`src/rtl/uart_pkg.sv`:
```
// Shared definitions for the memory-mapped UART transmitter.
//  - Register select values decoded from addr[3:2]
//  - STATUS register bit positions
//  - Transmit FSM state encoding
package uart_pkg;

    localparam logic [1:0] REG_TXDATA  = 2'd0;
    localparam logic [1:0] REG_STATUS  = 2'd1;
    localparam logic [1:0] REG_BAUDDIV = 2'd2;
    localparam logic [1:0] REG_RSVD    = 2'd3;

    localparam int ST_FULL    = 0;
    localparam int ST_EMPTY   = 1;
    localparam int ST_BUSY    = 2;
    localparam int ST_OVF     = 3;
    localparam int ST_CNT_LSB = 4;

    typedef enum logic [1:0] {IDLE, START, DATA, STOP} uart_tx_state_t;

endpackage

```
`src/rtl/mmio_uart_tx_if.sv`:
```
// Data-TCM style bus between the CPU (master) and a memory-mapped responder.
//  en      access strobe (read or write)
//  wen     byte write enables, all zero for a read
//  addr    byte address
//  data_i  write data toward the responder
//  data_o  read data from the responder, registered one cycle after the access
interface mmio_uart_tx_if;
    logic        en;
    logic [3:0]  wen;
    logic [31:0] addr;
    logic [31:0] data_i;
    logic [31:0] data_o;

    modport master (output en, wen, addr, data_i, input data_o);
    modport slave  (input en, wen, addr, data_i, output data_o);
endinterface

```
`src/rtl/uart_fifo.sv`:
```
// Synchronous FIFO for the UART transmit path.
//  clk, reset_n   clock, asynchronous active-low reset (pointers/count only)
//  push, din      write request and data; ignored when full
//  pop, dout      read request; dout shows the head entry combinationally
//  full, empty    occupancy flags
//  count          number of stored entries (log2(DEPTH)+1 bits)
module uart_fifo #(
    parameter int WIDTH = 8,
    parameter int DEPTH = 4
) (
    input  logic                     clk,
    input  logic                     reset_n,
    input  logic                     push,
    input  logic [WIDTH-1:0]         din,
    input  logic                     pop,
    output logic [WIDTH-1:0]         dout,
    output logic                     full,
    output logic                     empty,
    output logic [$clog2(DEPTH):0]   count
);
    localparam int AW = $clog2(DEPTH);
    localparam int CW = AW + 1;

    logic [WIDTH-1:0] mem [DEPTH];
    logic [AW-1:0]    wr_ptr;
    logic [AW-1:0]    rd_ptr;
    logic             do_push;
    logic             do_pop;

    // Full/empty are judged on the state before this edge, so a push while
    // full is dropped even if a pop frees a slot in the same cycle.
    assign do_push = push && !full;
    assign do_pop  = pop && !empty;
    assign full    = (count == CW'(DEPTH));
    assign empty   = (count == '0);
    assign dout    = mem[rd_ptr];

    always_ff @(posedge clk or negedge reset_n) begin
        if (!reset_n) begin
            wr_ptr <= '0;
            rd_ptr <= '0;
            count  <= '0;
        end else begin
            if (do_push) wr_ptr <= wr_ptr + 1'b1;
            if (do_pop)  rd_ptr <= rd_ptr + 1'b1;
            case ({do_push, do_pop})
                2'b10:   count <= count + 1'b1;
                2'b01:   count <= count - 1'b1;
                default: count <= count;
            endcase
        end
    end

    always_ff @(posedge clk) begin
        if (do_push) mem[wr_ptr] <= din;
    end

endmodule

```
`src/rtl/mmio_uart_tx.sv`:
```
// Memory-mapped 8N1 UART transmitter on the data-TCM bus.
//  clk      system clock
//  reset_n  asynchronous active-low reset; aborts any frame, tx_o goes high
//  bus      slave side of the data-TCM bus (en/wen/addr/data_i/data_o)
//  tx_o     serial line, idle high
//  irq_o    high when the FIFO is empty and no frame is in flight
// Registers (addr[3:2]): TXDATA push, STATUS, BAUDDIV, reserved.
module mmio_uart_tx
    import uart_pkg::*;
#(
    parameter logic [3:0]  BASE_NIB    = 4'hA,
    parameter int          FIFO_DEPTH  = 4,
    parameter logic [15:0] DEFAULT_DIV = 16'd867
) (
    input  logic           clk,
    input  logic           reset_n,
    mmio_uart_tx_if.slave  bus,
    output logic           tx_o,
    output logic           irq_o
);
    localparam int CW = $clog2(FIFO_DEPTH) + 1;

    function automatic logic [3:0] sat4(input logic [CW-1:0] c);
        int v;
        v = int'(c);
        return (v > 15) ? 4'hF : 4'(v);
    endfunction

    logic           hit;
    logic [1:0]     reg_sel;
    logic           rd_acc;
    logic           wr_txdata;
    logic           wr_ovf_clr;
    logic           overflow;
    logic [15:0]    baud_div;
    logic [15:0]    cur_div;
    logic [15:0]    baud_cnt;
    logic           tick;
    logic [2:0]     bit_cnt;
    logic [7:0]     shift;
    logic [31:0]    rdata;
    uart_tx_state_t state;

    logic           fifo_pop;
    logic [7:0]     fifo_dout;
    logic           fifo_full;
    logic           fifo_empty;
    logic [CW-1:0]  fifo_count;
    logic           busy;
    logic           unused_bits;

    assign unused_bits = ^{bus.addr[27:4], bus.addr[1:0], bus.data_i[31:16]};

    assign hit        = bus.en && (bus.addr[31:28] == BASE_NIB);
    assign reg_sel    = bus.addr[3:2];
    assign rd_acc     = hit && (bus.wen == 4'b0000);
    assign wr_txdata  = hit && (reg_sel == REG_TXDATA) && bus.wen[0];
    assign wr_ovf_clr = hit && (reg_sel == REG_STATUS) && bus.wen[0] && bus.data_i[ST_OVF];

    assign busy  = (state != IDLE);
    assign irq_o = fifo_empty && !busy;

    // Each bit runs against the divisor latched at its start, so a BAUDDIV
    // write only affects bits that begin after it.
    assign tick = (baud_cnt == cur_div);

    // Head is taken when leaving IDLE or at the end of STOP with data waiting.
    assign fifo_pop = !fifo_empty && ((state == IDLE) || ((state == STOP) && tick));

    uart_fifo #(.WIDTH(8), .DEPTH(FIFO_DEPTH)) u_fifo (
        .clk     (clk),
        .reset_n (reset_n),
        .push    (wr_txdata),
        .din     (bus.data_i[7:0]),
        .pop     (fifo_pop),
        .dout    (fifo_dout),
        .full    (fifo_full),
        .empty   (fifo_empty),
        .count   (fifo_count)
    );

    always_comb begin
        rdata = '0;
        case (reg_sel)
            REG_STATUS: begin
                rdata[ST_FULL]                 = fifo_full;
                rdata[ST_EMPTY]                = fifo_empty;
                rdata[ST_BUSY]                 = busy;
                rdata[ST_OVF]                  = overflow;
                rdata[ST_CNT_LSB+3:ST_CNT_LSB] = sat4(fifo_count);
            end
            REG_BAUDDIV: rdata[15:0] = baud_div;
            default:     rdata = '0;
        endcase
    end

    // Bus side: registered read data, sticky overflow, divider register
    always_ff @(posedge clk or negedge reset_n) begin
        if (!reset_n) begin
            bus.data_o <= '0;
            overflow   <= 1'b0;
            baud_div   <= DEFAULT_DIV;
        end else begin
            bus.data_o <= rd_acc ? rdata : 32'd0;
            if (wr_txdata && fifo_full) overflow <= 1'b1;
            else if (wr_ovf_clr)        overflow <= 1'b0;
            if (hit && (reg_sel == REG_BAUDDIV)) begin
                if (bus.wen[0]) baud_div[7:0]  <= bus.data_i[7:0];
                if (bus.wen[1]) baud_div[15:8] <= bus.data_i[15:8];
            end
        end
    end

    // Transmit FSM, baud counter, bit counter
    always_ff @(posedge clk or negedge reset_n) begin
        if (!reset_n) begin
            state    <= IDLE;
            tx_o     <= 1'b1;
            baud_cnt <= '0;
            cur_div  <= DEFAULT_DIV;
            bit_cnt  <= '0;
        end else begin
            baud_cnt <= tick ? 16'd0 : baud_cnt + 16'd1;
            if (tick) cur_div <= baud_div;
            case (state)
                IDLE: begin
                    baud_cnt <= '0;
                    if (!fifo_empty) begin
                        state   <= START;
                        tx_o    <= 1'b0;
                        cur_div <= baud_div;
                    end
                end
                START: begin
                    if (tick) begin
                        state   <= DATA;
                        tx_o    <= shift[0];
                        bit_cnt <= '0;
                    end
                end
                DATA: begin
                    if (tick) begin
                        if (bit_cnt == 3'd7) begin
                            state <= STOP;
                            tx_o  <= 1'b1;
                        end else begin
                            bit_cnt <= bit_cnt + 3'd1;
                            tx_o    <= shift[1];
                        end
                    end
                end
                STOP: begin
                    if (tick) begin
                        if (!fifo_empty) begin
                            state <= START;
                            tx_o  <= 1'b0;
                        end else begin
                            state <= IDLE;
                        end
                    end
                end
                default: begin
                    state <= IDLE;
                    tx_o  <= 1'b1;
                end
            endcase
        end
    end

    // Shift register: loaded on pop, shifted LSB-first as each data bit ends
    always_ff @(posedge clk) begin
        if (fifo_pop)
            shift <= fifo_dout;
        else if ((state == DATA) && tick && (bit_cnt != 3'd7))
            shift <= {1'b0, shift[7:1]};
    end

endmodule

```
`src/flat_wrapper.sv`:
```
// flat-port wrapper written by rule: the top's interface ports become plain ports
module mmio_uart_tx_flat import uart_pkg::*;
#(
    parameter logic [3:0]  BASE_NIB    = 4'hA,
    parameter int          FIFO_DEPTH  = 4,
    parameter logic [15:0] DEFAULT_DIV = 16'd867
)
  (clk, reset_n, tx_o, irq_o, bus_en, bus_wen, bus_addr, bus_data_i, bus_data_o);
  mmio_uart_tx_if bus_i ();
  input  logic clk;
  input  logic reset_n;
  output logic tx_o;
  output logic irq_o;
  input wire logic [$bits(bus_i.en)-1:0] bus_en;
  input wire logic [$bits(bus_i.wen)-1:0] bus_wen;
  input wire logic [$bits(bus_i.addr)-1:0] bus_addr;
  input wire logic [$bits(bus_i.data_i)-1:0] bus_data_i;
  output wire logic [$bits(bus_i.data_o)-1:0] bus_data_o;
  assign bus_i.en = bus_en;
  assign bus_i.wen = bus_wen;
  assign bus_i.addr = bus_addr;
  assign bus_i.data_i = bus_data_i;
  assign bus_data_o = bus_i.data_o;
  mmio_uart_tx #(.BASE_NIB(BASE_NIB), .FIFO_DEPTH(FIFO_DEPTH), .DEFAULT_DIV(DEFAULT_DIV)) u_core (.clk(clk), .reset_n(reset_n), .bus(bus_i), .tx_o(tx_o), .irq_o(irq_o));
endmodule
```
`config.mk`:
```
export PLATFORM = asap7
export DESIGN_NAME = mmio_uart_tx_flat
export DESIGN_NICKNAME = d
export VERILOG_FILES = /design/src/rtl/uart_pkg.sv /design/src/rtl/mmio_uart_tx_if.sv /design/src/rtl/uart_fifo.sv /design/src/rtl/mmio_uart_tx.sv /design/src/flat_wrapper.sv
export SDC_FILE = /design/constraint.sdc
export NUM_CORES = 1
export LEC_CHECK = 0
export BUFFER_PORTS_ARGS = -buffer_cell BUFx2_ASAP7_75t_R
export CORE_UTILIZATION = 40
export CORNER = WC
export DETAILED_ROUTE_END_ITERATION = 8
export SKIP_LAST_GASP = 1
export SLEW_MARGIN = 10
export SYNTH_ARGS = -nofsm -noshare
export SYNTH_HDL_FRONTEND = slang
export SYNTH_SLANG_ARGS = --single-unit
```
`constraint.sdc`:
```
# times in ps, capacitances in fF
create_clock -name clk -period 985 [get_ports clk]
set_input_delay 197 -clock clk [delete_from_list [all_inputs] [get_ports clk]]
set_output_delay 197 -clock clk [all_outputs]
set_load 3 [all_outputs]
```
# Word-level counts from Yosys, hierarchy flattened
# Memories as Yosys holds them, arrays and structs flattened.
# Cells that the tools add are included.
# W data, S select, Z words.
[word_totals]
reg_bits = 102
latchBits = 0
ramBits = 32
mem_bits_ro = 0
in_bits = 71
elab_cells = 104
memories = 1
[mem_list]
columns = ["name", "depth", "width", "read_ports", "rd_ports_with_merged_regs", "write_ports", "line_no", "rtl"]
rows = [
  ["u_core.u_fifo.mem", 4, 8, 1, 0, 1, "uart_fifo.sv:24", "logic [WIDTH-1:0] mem [DEPTH];"],
]
[op_classes]
n_addsub = 6
mul = 0
n_div = 0
order_cmp = 0
eq_ne = 18
shift = 0
mux = 32
bitwise = 0
reduce_logical = 34
[ops]
columns = ["op", "count"]
rows = [
  ["$mux W16", 6],
  ["$mux W8", 3],
  ["$add A16 B1 Y16 const B", 1],
  ["$eq A16 B16 Y1", 1],
  ["$logic_and A1 B1 Y1", 16],
  ["$pmux W8 S2", 1],
  ["$pmux W3 S2", 2],
  ["$mux W1", 10],
  ["$mux W2", 5],
  ["$reduce_bool A2 Y1", 5],
  ["$mux W3", 3],
  ["$eq A2 B2 Y1 const B", 4],
  ["$ne A2 B1 Y1 const B", 4],
  ["$pmux W2 S4", 1],
  ["$add A3 B1 Y3 const B", 2],
  ["$eq A2 B1 Y1 const B", 3],
  ["$eq A3 B3 Y1 const B", 2],
  ["$reduce_and A5 Y1", 1],
  ["$add A2 B1 Y2 const B", 2],
  ["$eq A4 B4 Y1 const B", 1],
  ["$logic_not A2 Y1", 2],
  ["$logic_not A4 Y1", 1],
  ["$ne A2 B2 Y1 const B", 2],
  ["$pmux W1 S4", 1],
  ["8 further kinds", 11],
]

# Depth between registers and ports, before layout
# Gate-level depths: netlist of run 1.
[logic_depth]
depth_word = 7
ltp_mapped = 10

# Modules after synthesis
# A second synthesis of run 1 with hierarchy kept.
[unflattened]
hier_cells = 598
hier_area_um2 = 85.570
[by_module_without_submodules]
columns = ["module", "n_inst", "cells_per_inst", "area_per_inst_um2", "seq_area_each_um2"]
rows = [
  ["mmio_uart_tx", 1, 384, 57.270, 29.247],
  ["uart_fifo", 1, 214, 28.300, 11.985],
]

# Worst setup path before layout of run 1
# OpenSTA, ideal clock, no wires.
[synth_path]
path_type = "input port to flip-flop"
start = "in bus_addr[31]"
end = "mem u_core.u_fifo.mem[3][6]"
arrival_ps = 621.0
t_required_ps = 956.7
setup_slack_ps = 335.7
cell_stages = 10
n_path_buf = 3
path_cell_list = "NAND2x1 OR4x1 OR3x1 OR3x1 BUFx2 OR3x1 BUFx2 BUFx2 NAND2x1 OA21x2"
[synth_via]
elab_chain_len = 7
[synth_lines]
columns = ["item", "line_no", "rtl"]
rows = [
  ["start: declaration", "flat_wrapper.sv:16", "input wire logic [$bits(bus_i.addr)-1:0] bus_addr;"],
  ["$eq A4 B4 Y1", "mmio_uart_tx.sv:54", "assign hit = bus.en && (bus.addr[31:28] == BASE_NIB);"],
  ["$logic_and A1 B1 Y1", "mmio_uart_tx.sv:54", ""],
  ["$logic_and A1 B1 Y1 (2 in a row)", "mmio_uart_tx.sv:57", "assign wr_txdata = hit && (reg_sel == REG_TXDATA) && bus.wen[0];"],
  ["$logic_and A1 B1 Y1", "uart_fifo.sv:32", "assign do_push = push && !full;"],
  ["$mux W1", "uart_fifo.sv:55", "if (do_push) mem[wr_ptr] <= din;"],
  ["$mux W1 (not written as such)", "uart_fifo.sv:55", ""],
  ["end: declaration", "uart_fifo.sv:24", ""],
]
# No other way between the ends.

# Worst setup path in the final report of run 1
[layout_path]
start = "reg u_core.baud_cnt[0]"
end = "reg u_core.shift[4]"
[layout_via]
elab_chain_len = 5
elab_cells_between_ends = 8
cone_classes = "eq/ne (1); mux (1); reduce/logical (6)"
[layout_lines]
columns = ["item", "line_no", "rtl"]
rows = [
  ["start: declaration", "mmio_uart_tx.sv:37", "logic [15:0] baud_cnt;"],
  ["start signal: assignment", "mmio_uart_tx.sv:123", "baud_cnt <= tick ? 16'd0 : baud_cnt + 16'd1;"],
  ["$eq A16 B16 Y1 (*)", "mmio_uart_tx.sv:65", "assign tick = (baud_cnt == cur_div);"],
  ["$logic_and A1 B1 Y1", "mmio_uart_tx.sv:68", "assign fifo_pop = !fifo_empty && ((state == IDLE) || ((state == STOP) && tick));"],
  ["$logic_or A1 B1 Y1", "mmio_uart_tx.sv:68", ""],
  ["$logic_and A1 B1 Y1", "mmio_uart_tx.sv:68", ""],
  ["$mux W8 / $reduce_bool A2 Y1 (equally long branches)", "n/a", ""],
  ["end signal: assignment", "mmio_uart_tx.sv:173", "shift <= fifo_dout;"],
  ["end signal: assignment", "mmio_uart_tx.sv:175", "shift <= {1'b0, shift[7:1]};"],
  ["end: declaration", "mmio_uart_tx.sv:40", "logic [7:0] shift;"],
]
# Every way passes the cells marked *; elsewhere a longest branch is shown, timed or not.
# A chain may end at the register's enable or synchronous reset.

==> results_dict.tcl, run 1 <==
set metrics [dict create \
    wl_per_cell_um 1.82 \
    ys_top_cells_by_count "DFFASRHQNx1 (78), NAND2x1 (62), INVx1 (56), BUFx2 (45), OA21x2 (44)" \
    wl_m3_um 666 \
    cts.sinks 118 \
    dieHeight_um 16.4 \
    synthFlopType "DFFASRHQNx1" \
    antenna-diode-count 0 \
    yosysTopAreaCell "DFFASRHQNx1" \
    post_synth.cell_area_avg_um2 0.144 \
    ctsHoldBuffers 0 \
    crit_start "u_core.baud_cnt[0]$_DFF_PN0_" \
    drv_slew 0 \
    finalWorstSetupSlack_ps 291 \
    p_int_uw 195 \
    ys_ff_latch 118 \
    synth.distinct_cells 30 \
    io_pins 105 \
    grt_max_degree 49 \
    grt_overflow 0 \
    worstMarginPinSlew_ps 249 \
    route.m4.wl_um 115 \
    num_rows 52 \
    clk_latency_ps 122 \
    finalCriticalPeriod_ps 694 \
    syn_area_um2 82.7 \
    first_global_vias 4820 \
    routed.top_layer "M5" \
    layout-drive-gt1-share_pct 30.8 \
    critPathArrivalTime_ps 792 \
    initialDrtViolationCount 119 \
    post-cts-setup-buffers 0 \
    ff2ff_setup_slack_ps 291 \
    async_flop_share_pct 66.1 \
    cp.required_ps 1083 \
    groute.usage.overall_pct 6.89 \
    p_leak_uw 1.12 \
    worst_hold_path_type "flop to flop" \
    fin_tns_setup_ps 0 \
    power_density_nw_per_um2 2660 \
    dp_hpwl_mm 1.07 \
    yosysWarnings 1 \
    crit_path_end_kind "flop" \
    pre_cts_slack_ps 295 \
    synth_area_leaders "DFFASRHQNx1 (36%), DFFHQNx1 (14%), NAND2x1 (6.6%), OA21x2 (5.4%), NOR2x1 (4.2%)" \
    reg2reg_depth 7 \
    fmax_mhz 1440 \
    min_from "u_core.tx_o$_DFFE_PN1P_" \
    rsz0062_at_grt "false" \
    io_buffers 46 \
    die-area_um2 268 \
    die_x_um 16.4 \
    wl_m2_um 626 \
    final_hold_viol_count 0 \
    reg2reg_to "u_core.shift[4]$_DFFE_PP_" \
    wl_mm 1.46 \
    ant_nets 0 \
    netlist.area_leader.share_pct 35.7 \
    cts_made_buffers 17 \
    viasPerCell 6.47 \
    crit_path_max_fanout 20 \
    grt_first_pass_wirelength_mm 2.35 \
    yosysMostFrequentCell "DFFASRHQNx1" \
    area_delta_synth_final_pct 16.1 \
    start_kind "flop" \
    h-tree-depth 4 \
    start_util_pct 41.2 \
    root_buffer "BUFx4" \
    p_comb_share_pct 5.9 \
    cts-resized-gates 0 \
    slew_headroom_pct 22.2 \
    synthCells 573 \
    final-setup-viol-count 0 \
    core_area_um2 201 \
    clock_path_buffers 2 \
    power_frac_clock_pct 55.6 \
    cap_violations 0 \
    skew_ps 8.80 \
    hold-path-cell-count 1 \
    max-vdd-ir-drop_uv 964 \
    nNetsFinal 757 \
    dr.pass1.iters 3 \
    synth_seq_area_share_pct 49.8 \
    dr_total_vias 5198 \
    power_uw 256 \
    drc 0 \
    worstHoldEndpoint "u_core.tx_o$_DFFE_PN1P_" \
    reg2reg_from "u_core.baud_cnt[0]$_DFF_PN0_" \
    cts.clk_slew.worst_paths_ps 21 \
    status "completed" \
    sw_frac_of_total_pct 23.2 \
    final_core_util_pct 47.8 \
    p_switching_uw 59.2 \
    place_congestion 0.545 \
    final.period_utilization_pct 70.5 \
    critical_path_class "flop to flop" \
    cts_tree "built" \
    seq_power_share_pct 38.5 \
]
## cells by family after synthesis
| kind of cell | synth area share [%] |
|---|---|
| xor gates and xnor gates | 5.04 |
| and+or+nand+nor | 21.2 |
| AOI/OAI and AO/OA | 16.7 |
| buffers and inverters | 7.10 |
| other | 0.106 |
| DFF | 49.8 |
## placed cells by master, fill, tap and decap left out, drive strengths merged, types with 3 or more instances in the layout
cell	instances
TIELO	16
NOR2	40
BUF	73
OR3	23
OA211	17
XOR2	19
OA22	9
AND4	3
DFFASRHQN	78
NAND2	62
AND2	29
AOI21	24
OA21	44
OR4	8
AO21	27
OAI21	4
AND3	16
XNOR2	7
TIEHI	78
INV	64
OR2	9
OR5	5
DFFHQN	40
## worst max-delay path: stages, from the launching register on
cell	delay (ps)
DFFASRHQNx1	124
XOR2x2	59
OR4x1	58
OR5x1	90
OA22x2	97
OR3x1	109
INVx1	75
OA21x2	52
## power by group through the flow
stage	registers [µW]	logic [µW]	clock network [µW]
3_5_place_dp	101	14.9	0
2_1_floorplan	100	11.4	0
4_1_cts	98.5	14.9	144
3_3_place_gp	101	14.7	0
5_1_grt	98.7	16.0	148
6_report	98.4	15.0	142
## cell type report
cell class | instances | area, µm²
well taps | 104 | 3.03
repair buffers | 48 | 3.53
clock inverters | 7 | 0.583
inverters | 57 | 2.51
flip-flops and latches | 118 | 41.2
tie cells | 94 | 4.11
clock buffers | 25 | 5.48
multi-input cells | 350 | 35.5
fillers | 1007 | 105
## how the worst max path moves through the flow
stage                                   endpoint  cells past startpoint
2_1_floorplan  u_core.u_fifo.mem[3][6]$_DFFE_PP_                     10
3_3_place_gp           u_core.shift[1]$_DFFE_PP_                      7
3_5_place_dp           u_core.shift[1]$_DFFE_PP_                      7
4_1_cts                u_core.shift[4]$_DFFE_PP_                      7
5_1_grt                u_core.shift[4]$_DFFE_PP_                      7
6_report               u_core.shift[4]$_DFFE_PP_                      7
## sequential cells by signal, indices dropped and copies added (netlist names)
name                  cells
u_core.u_fifo.rd_ptr      2
u_core.cur_div           16
u_core.state              2
u_core.baud_div          16
u_core.bit_cnt            3
u_core.baud_cnt          16
u_core.shift              8
u_core.u_fifo.wr_ptr      2
u_core.bus.data_o        16
u_core.overflow           1
u_core.u_fifo.mem        32
u_core.tx_o               1
u_core.u_fifo.count       3
## metal layers
layer  up-vias  global-route usage (%)
M1        1995                       -
M2        2889                    16.7
M3         261                    12.7
M4          53                    2.47
M5           0                    2.05
M6           0                       0
M7           -                       0
## stage by stage
stage	hold slack, ps	cells	area (µm²)
2_1_floorplan	79.9	665	86.8
3_3_place_gp	84.1	771	89.9
3_5_place_dp	84.5	771	89.9
4_1_cts	84.7	803	96.0
5_1_grt	83.3	803	96.0
6_report	83.0	803	96.0
(Power assumes the default switching activity.)
==> run 2, diff against run 1 <==
- clock period: 985 -> 640 ps (I/O delays scaled with it)
==> run 2 against run 1 <==
  * Non-clock buffer count increased by 10
  * Critical endpoint is now u_core.baud_cnt[15]$_DFF_PN0_
  * Final cell count increased by 1.2%
  * Clock skew increased by 0.56 ps
  * Global-route usage increased by 0.070 points
  * Hold slack got worse by 61 ps
  * Critical path type unchanged
  * Flip-flop and latch count unchanged
  * Cell area decreased by 0.58%
  * Sequential share of layout area increased by 0.25 points
  * Highest routed layer unchanged
  * Register-to-register slack got worse by 250 ps
  * Worst setup slack got worse by 250 ps
  * Sequential power increased by 53%
==> results_dict.tcl, run 2 (same netlist as run 1, synthesis figures left out) <==
set metrics [dict create \
    wl_per_cell_um 1.79 \
    crit_path_end_kind "flop" \
    initialDrtViolationCount 113 \
    num_rows 52 \
    cts_made_buffers 17 \
    place_congestion 0.561 \
    fin_tns_setup_ps 0 \
    cts_tree "built" \
    drc 0 \
    slew_headroom_pct 30.8 \
    antenna-diode-count 0 \
    wl_m2_um 629 \
    groute.usage.overall_pct 6.96 \
    fmax_mhz 1670 \
    final_hold_viol_count 0 \
    clock_path_buffers 2 \
    cp_slowest_cell "DFFASRHQNx1" \
    max-vdd-ir-drop_uv 1560 \
    worstMarginPinSlew_ps 221 \
    final.period_utilization_pct 93.3 \
    drv_slew 0 \
    post-cts-setup-buffers 0 \
    dr.pass1.iters 3 \
    wl_mm 1.46 \
    final_cells 813 \
    dp_hpwl_mm 1.06 \
    placed_cells 781 \
    critical_path_class "flop to flop" \
    p_leak_uw 1.11 \
    wl_m3_um 676 \
    route.m4.wl_um 106 \
    critPathArrivalTime_ps 685 \
    cts-resized-gates 0 \
    final_cell_mix "DFFASRHQNx1 (78), TIEHIx1 (78), NAND2x1 (62)" \
    layout-drive-gt1-share_pct 31.6 \
    crit_path_max_fanout 5 \
    die-area_um2 268 \
    grt_first_pass_wirelength_mm 2.38 \
    root_buffer "BUFx4" \
    core_area_um2 201 \
    start_util_pct 41.2 \
    clk_latency_ps 124 \
    cts.clk_slew.worst_paths_ps 21 \
    viasPerCell 6.34 \
    h-tree-depth 4 \
    power_density_nw_per_um2 3660 \
    die_x_um 16.4 \
    final-setup-viol-count 0 \
    worst_hold_path_type "input pin to flop" \
    io_pins 105 \
    dieHeight_um 16.4 \
    finalCriticalPeriod_ps 597 \
    grt_overflow 0 \
    area_delta_synth_final_pct 15.4 \
    cp.required_ps 728 \
    crit_path_cell_trace "OR4x1, OR5x1, OR5x1, OR3x1, OR2x2, XOR2x2, AND2x4" \
    io_buffers 46 \
    status "completed" \
    dr_total_vias 5151 \
    nNetsFinal 767 \
    worst_path_most_repeated_cell "OR5x1" \
    ctsHoldBuffers 0 \
    cts.sinks 118 \
    regMostFlops "u_core.u_fifo.mem" \
    cap_violations 0 \
    rsz0062_at_grt "false" \
    slowest_delay_ps 118 \
    first_global_vias 4903 \
    skew_ps 9.36 \
    largest_reg_flops 32 \
    crit_buf_inv 0 \
    grt_max_degree 40 \
    ant_nets 0 \
    cp_top_family "simple AND/OR/NAND/NOR gates" \
    start_kind "flop" \
]
-- run 2: changes by cell type in the layout (fill, tap and decap cells not counted), moves of 2 or more --
cell    before  now
INVx5        1    4
BUFx2       48   57
BUFx24       4    0
INVx3        5    7
-- run 2: path summary, 6_finish.rpt --
path / slack, ps / from / endpoint / cells past startpoint
max: 43 / u_core.baud_cnt[2]$_DFF_PN0_ / u_core.baud_cnt[15]$_DFF_PN0_ / 7
min: 23 / bus_addr[2] / u_core.overflow$_DFFE_PN0P_ / 2
max reg2reg: 43 / u_core.baud_cnt[2]$_DFF_PN0_ / u_core.baud_cnt[15]$_DFF_PN0_ / 7
min reg2reg: 86 / u_core.tx_o$_DFFE_PN1P_ / u_core.tx_o$_DFFE_PN1P_ / 1
max in group asynchronous: 437 / reset_n / u_core.cur_div[0]$_DFF_PN1_ / 2
min in group asynchronous: 35 / reset_n / u_core.u_fifo.rd_ptr[0]$_DFFE_PN0P_ / 1
-- run 2: power breakdown --
part	internal, µW	switching [µW]	total, µW
combinational	9.76	13.1	23.6
sequential	145	5.36	151
clock	101	73.2	175
-- run 2: per-layer routing --
layer | GRT usage [%] | part of all wire, % | vias to the layer above
M7 | 0 | 0 | -
M6 | 0 | 0 | 0
M5 | 2.07 | 3.2 | 0
M4 | 2.57 | 7.3 | 53
M3 | 13.0 | 46 | 211
M2 | 16.7 | 43 | 2872
M1 | - | - | 2015
-- run 2: final cells by class --
| cell class | count | area (µm²) |
|---|---|---|
| clock inverters | 12 | 0.962 |
| multi-input cells | 350 | 35.5 |
| inverters | 57 | 2.51 |
| fillers | 1011 | 105 |
| well taps | 104 | 3.03 |
| tie cells | 94 | 4.11 |
| repair buffers | 58 | 4.32 |
| flip-flops and latches | 118 | 41.2 |
| clock buffers | 20 | 3.76 |
-- run 2: per-stage QoR --
step	hold WS [ps]	cell area [µm²]	power, µW	setup slack [ps]	util, %
global route	15.0	95.5	360	29.8	47.5
CTS	18.7	95.5	351	46.1	47.5
detailed placement	85.5	90.7	178	45.6	45.2
global placement	84.3	90.7	178	49.7	45.2
floorplan	79.9	86.8	171	43.7	-
finish	22.5	95.5	349	43.0	47.5
==> run 3, diff against run 2 <==
- CORE_UTILIZATION: 40 -> 57
- PLACE_DENSITY: not set -> 0.82
==> run 3 against run 2 <==
  * Clock power rose by 5%
  * Non-clock buffer count up 1
  * First-iteration DRC count grew 54%
  * Cell area decreased by 0.11%
  * Clock-buffer cell count is 2 higher
  * Worst setup slack worse by 7.9 ps
  * Flip-flop and latch count stayed put
  * Sequential power about the same
  * Final cell count shrank 1.8%
  * Clock skew is 1.4 ps lower
  * Critical path depth up 1
  * Total power increased by 2.3%
  * Largest power group unchanged
==> results_dict.tcl, run 3 (same netlist as run 1, synthesis figures left out) <==
set metrics [dict create \
    drc 0 \
    power_uw 357 \
    cts-resized-gates 0 \
    p_leak_uw 1.12 \
    dp_hpwl_mm 1.01 \
    die_x_um 14.0 \
    wl_per_cell_um 1.76 \
    area_delta_synth_final_pct 15.3 \
    final-setup-viol-count 0 \
    final.period_utilization_pct 94.5 \
    num_rows 44 \
    hold_slack_ps 21.3 \
    clock_path_buffers 2 \
    wl_mm 1.41 \
    worst_hold_path_type "input pin to flop" \
    cts.sinks 118 \
    die-area_um2 197 \
    status "completed" \
    hold-path-cell-count 2 \
    largest_reg_flops 32 \
    drv_slew 0 \
    final_hold_viol_count 0 \
    crit_start "u_core.baud_cnt[2]$_DFF_PN0_" \
    layout-drive-gt1-share_pct 31.8 \
    finalCriticalPeriod_ps 605 \
    h-tree-depth 4 \
    reg2reg_depth 8 \
    nNetsFinal 768 \
    power_density_nw_per_um2 3740 \
    crit_path_max_fanout 8 \
    finalWorstSetupSlack_ps 35.1 \
    grt_max_degree 41 \
    place_congestion 0.533 \
    grt_first_pass_wirelength_mm 2.33 \
    critical_path_class "flop to flop" \
    reg2reg_from "u_core.baud_cnt[2]$_DFF_PN0_" \
    pre_cts_slack_ps 48.5 \
    skew_ps 8.00 \
    worstHoldEndpoint "u_core.overflow$_DFFE_PN0P_" \
    regMostFlops "u_core.u_fifo.mem" \
    start_kind "flop" \
    reg2reg_to "u_core.shift[2]$_DFFE_PP_" \
    final_cell_mix "DFFASRHQNx1 (78), TIEHIx1 (78), NAND2x1 (62)" \
    fmax_mhz 1650 \
    ff2ff_setup_slack_ps 35 \
    viasPerCell 6.58 \
    min_from "bus_addr[2]" \
    root_buffer "BUFx4" \
    post-cts-setup-buffers 0 \
    fin_tns_setup_ps 0 \
    antenna-diode-count 0 \
    worstMarginPinSlew_ps 217 \
    crit_path_end_kind "flop" \
    groute.usage.overall_pct 9.27 \
    cts_tree "built" \
    ant_nets 0 \
    critPathArrivalTime_ps 718 \
    cts.clk_slew.worst_paths_ps 22 \
    cap_violations 0 \
    cts_made_buffers 17 \
    io_buffers 46 \
    cp.required_ps 753 \
    rsz0062_at_grt "false" \
    dieHeight_um 14.0 \
    clk_latency_ps 123 \
    max-vdd-ir-drop_uv 1540 \
    start_util_pct 58.1 \
    dr_total_vias 5249 \
    dr.pass1.iters 3 \
    slew_headroom_pct 32.1 \
    first_global_vias 4926 \
    grt_overflow 0 \
    initialDrtViolationCount 174 \
    ctsHoldBuffers 0 \
    io_pins 105 \
    core_area_um2 142 \
]
run 3: worst max-delay path: stages (launching register included):
cell and delay, ps:
DFFASRHQNx1 117, XOR2x2 54, OR4x1 56, OR5x1 92
OA22x2 64, OR3x1 66, BUFx2 56, OR3x1 55
OA21x2 30
run 3: per-layer routing:
metal | GRT usage, % | routed length, µm | share of wire, %
M7 | 0 | 0 | 0
M6 | 0 | 0 | 0
M5 | 2.56 | 42 | 3.0
M4 | 4.05 | 141 | 10
M3 | 18.4 | 705 | 50
M2 | 20.5 | 519 | 37
run 3: worst max path at each step:
stage,endpoint,slack (ps),cells past startpoint
floorplan,u_core.baud_cnt[15]$_DFF_PN0_,44,7
global placement,u_core.u_fifo.rd_ptr[1]$_DFFE_PN0P_,53,8
detailed placement,u_core.u_fifo.rd_ptr[1]$_DFFE_PN0P_,48,8
CTS,u_core.u_fifo.rd_ptr[1]$_DFFE_PN0P_,41,8
global route,u_core.u_fifo.rd_ptr[1]$_DFFE_PN0P_,28,8
finish,u_core.shift[2]$_DFFE_PP_,35,8
run 3: where the power goes:
part / internal [µW] / switching [µW]
combinational: 9.50 / 12.7
sequential: 145 / 5.75
clock: 111 / 72.2
total: 265 / 90.6
run 3: layout make-up:
cell class	instances	area (µm²)
sequential	118	41.2
clock buffer	22	4.17
clock inverter	10	0.846
tap	88	2.57
fill	682	47.1
multi-input combinational	350	35.5
tie	94	4.11
timing repair buffer	59	4.39
inverter	57	2.51
run 3: stage by stage:
step / utilization [%] / area (µm²) / std cells
after global placement: 63.4 / 90.3 / 766
after global routing: 67.0 / 95.4 / 798
final: 67.0 / 95.4 / 798
after CTS: 67.0 / 95.4 / 798
after floorplan: - / 86.8 / 665
after detailed placement: 63.4 / 90.3 / 766
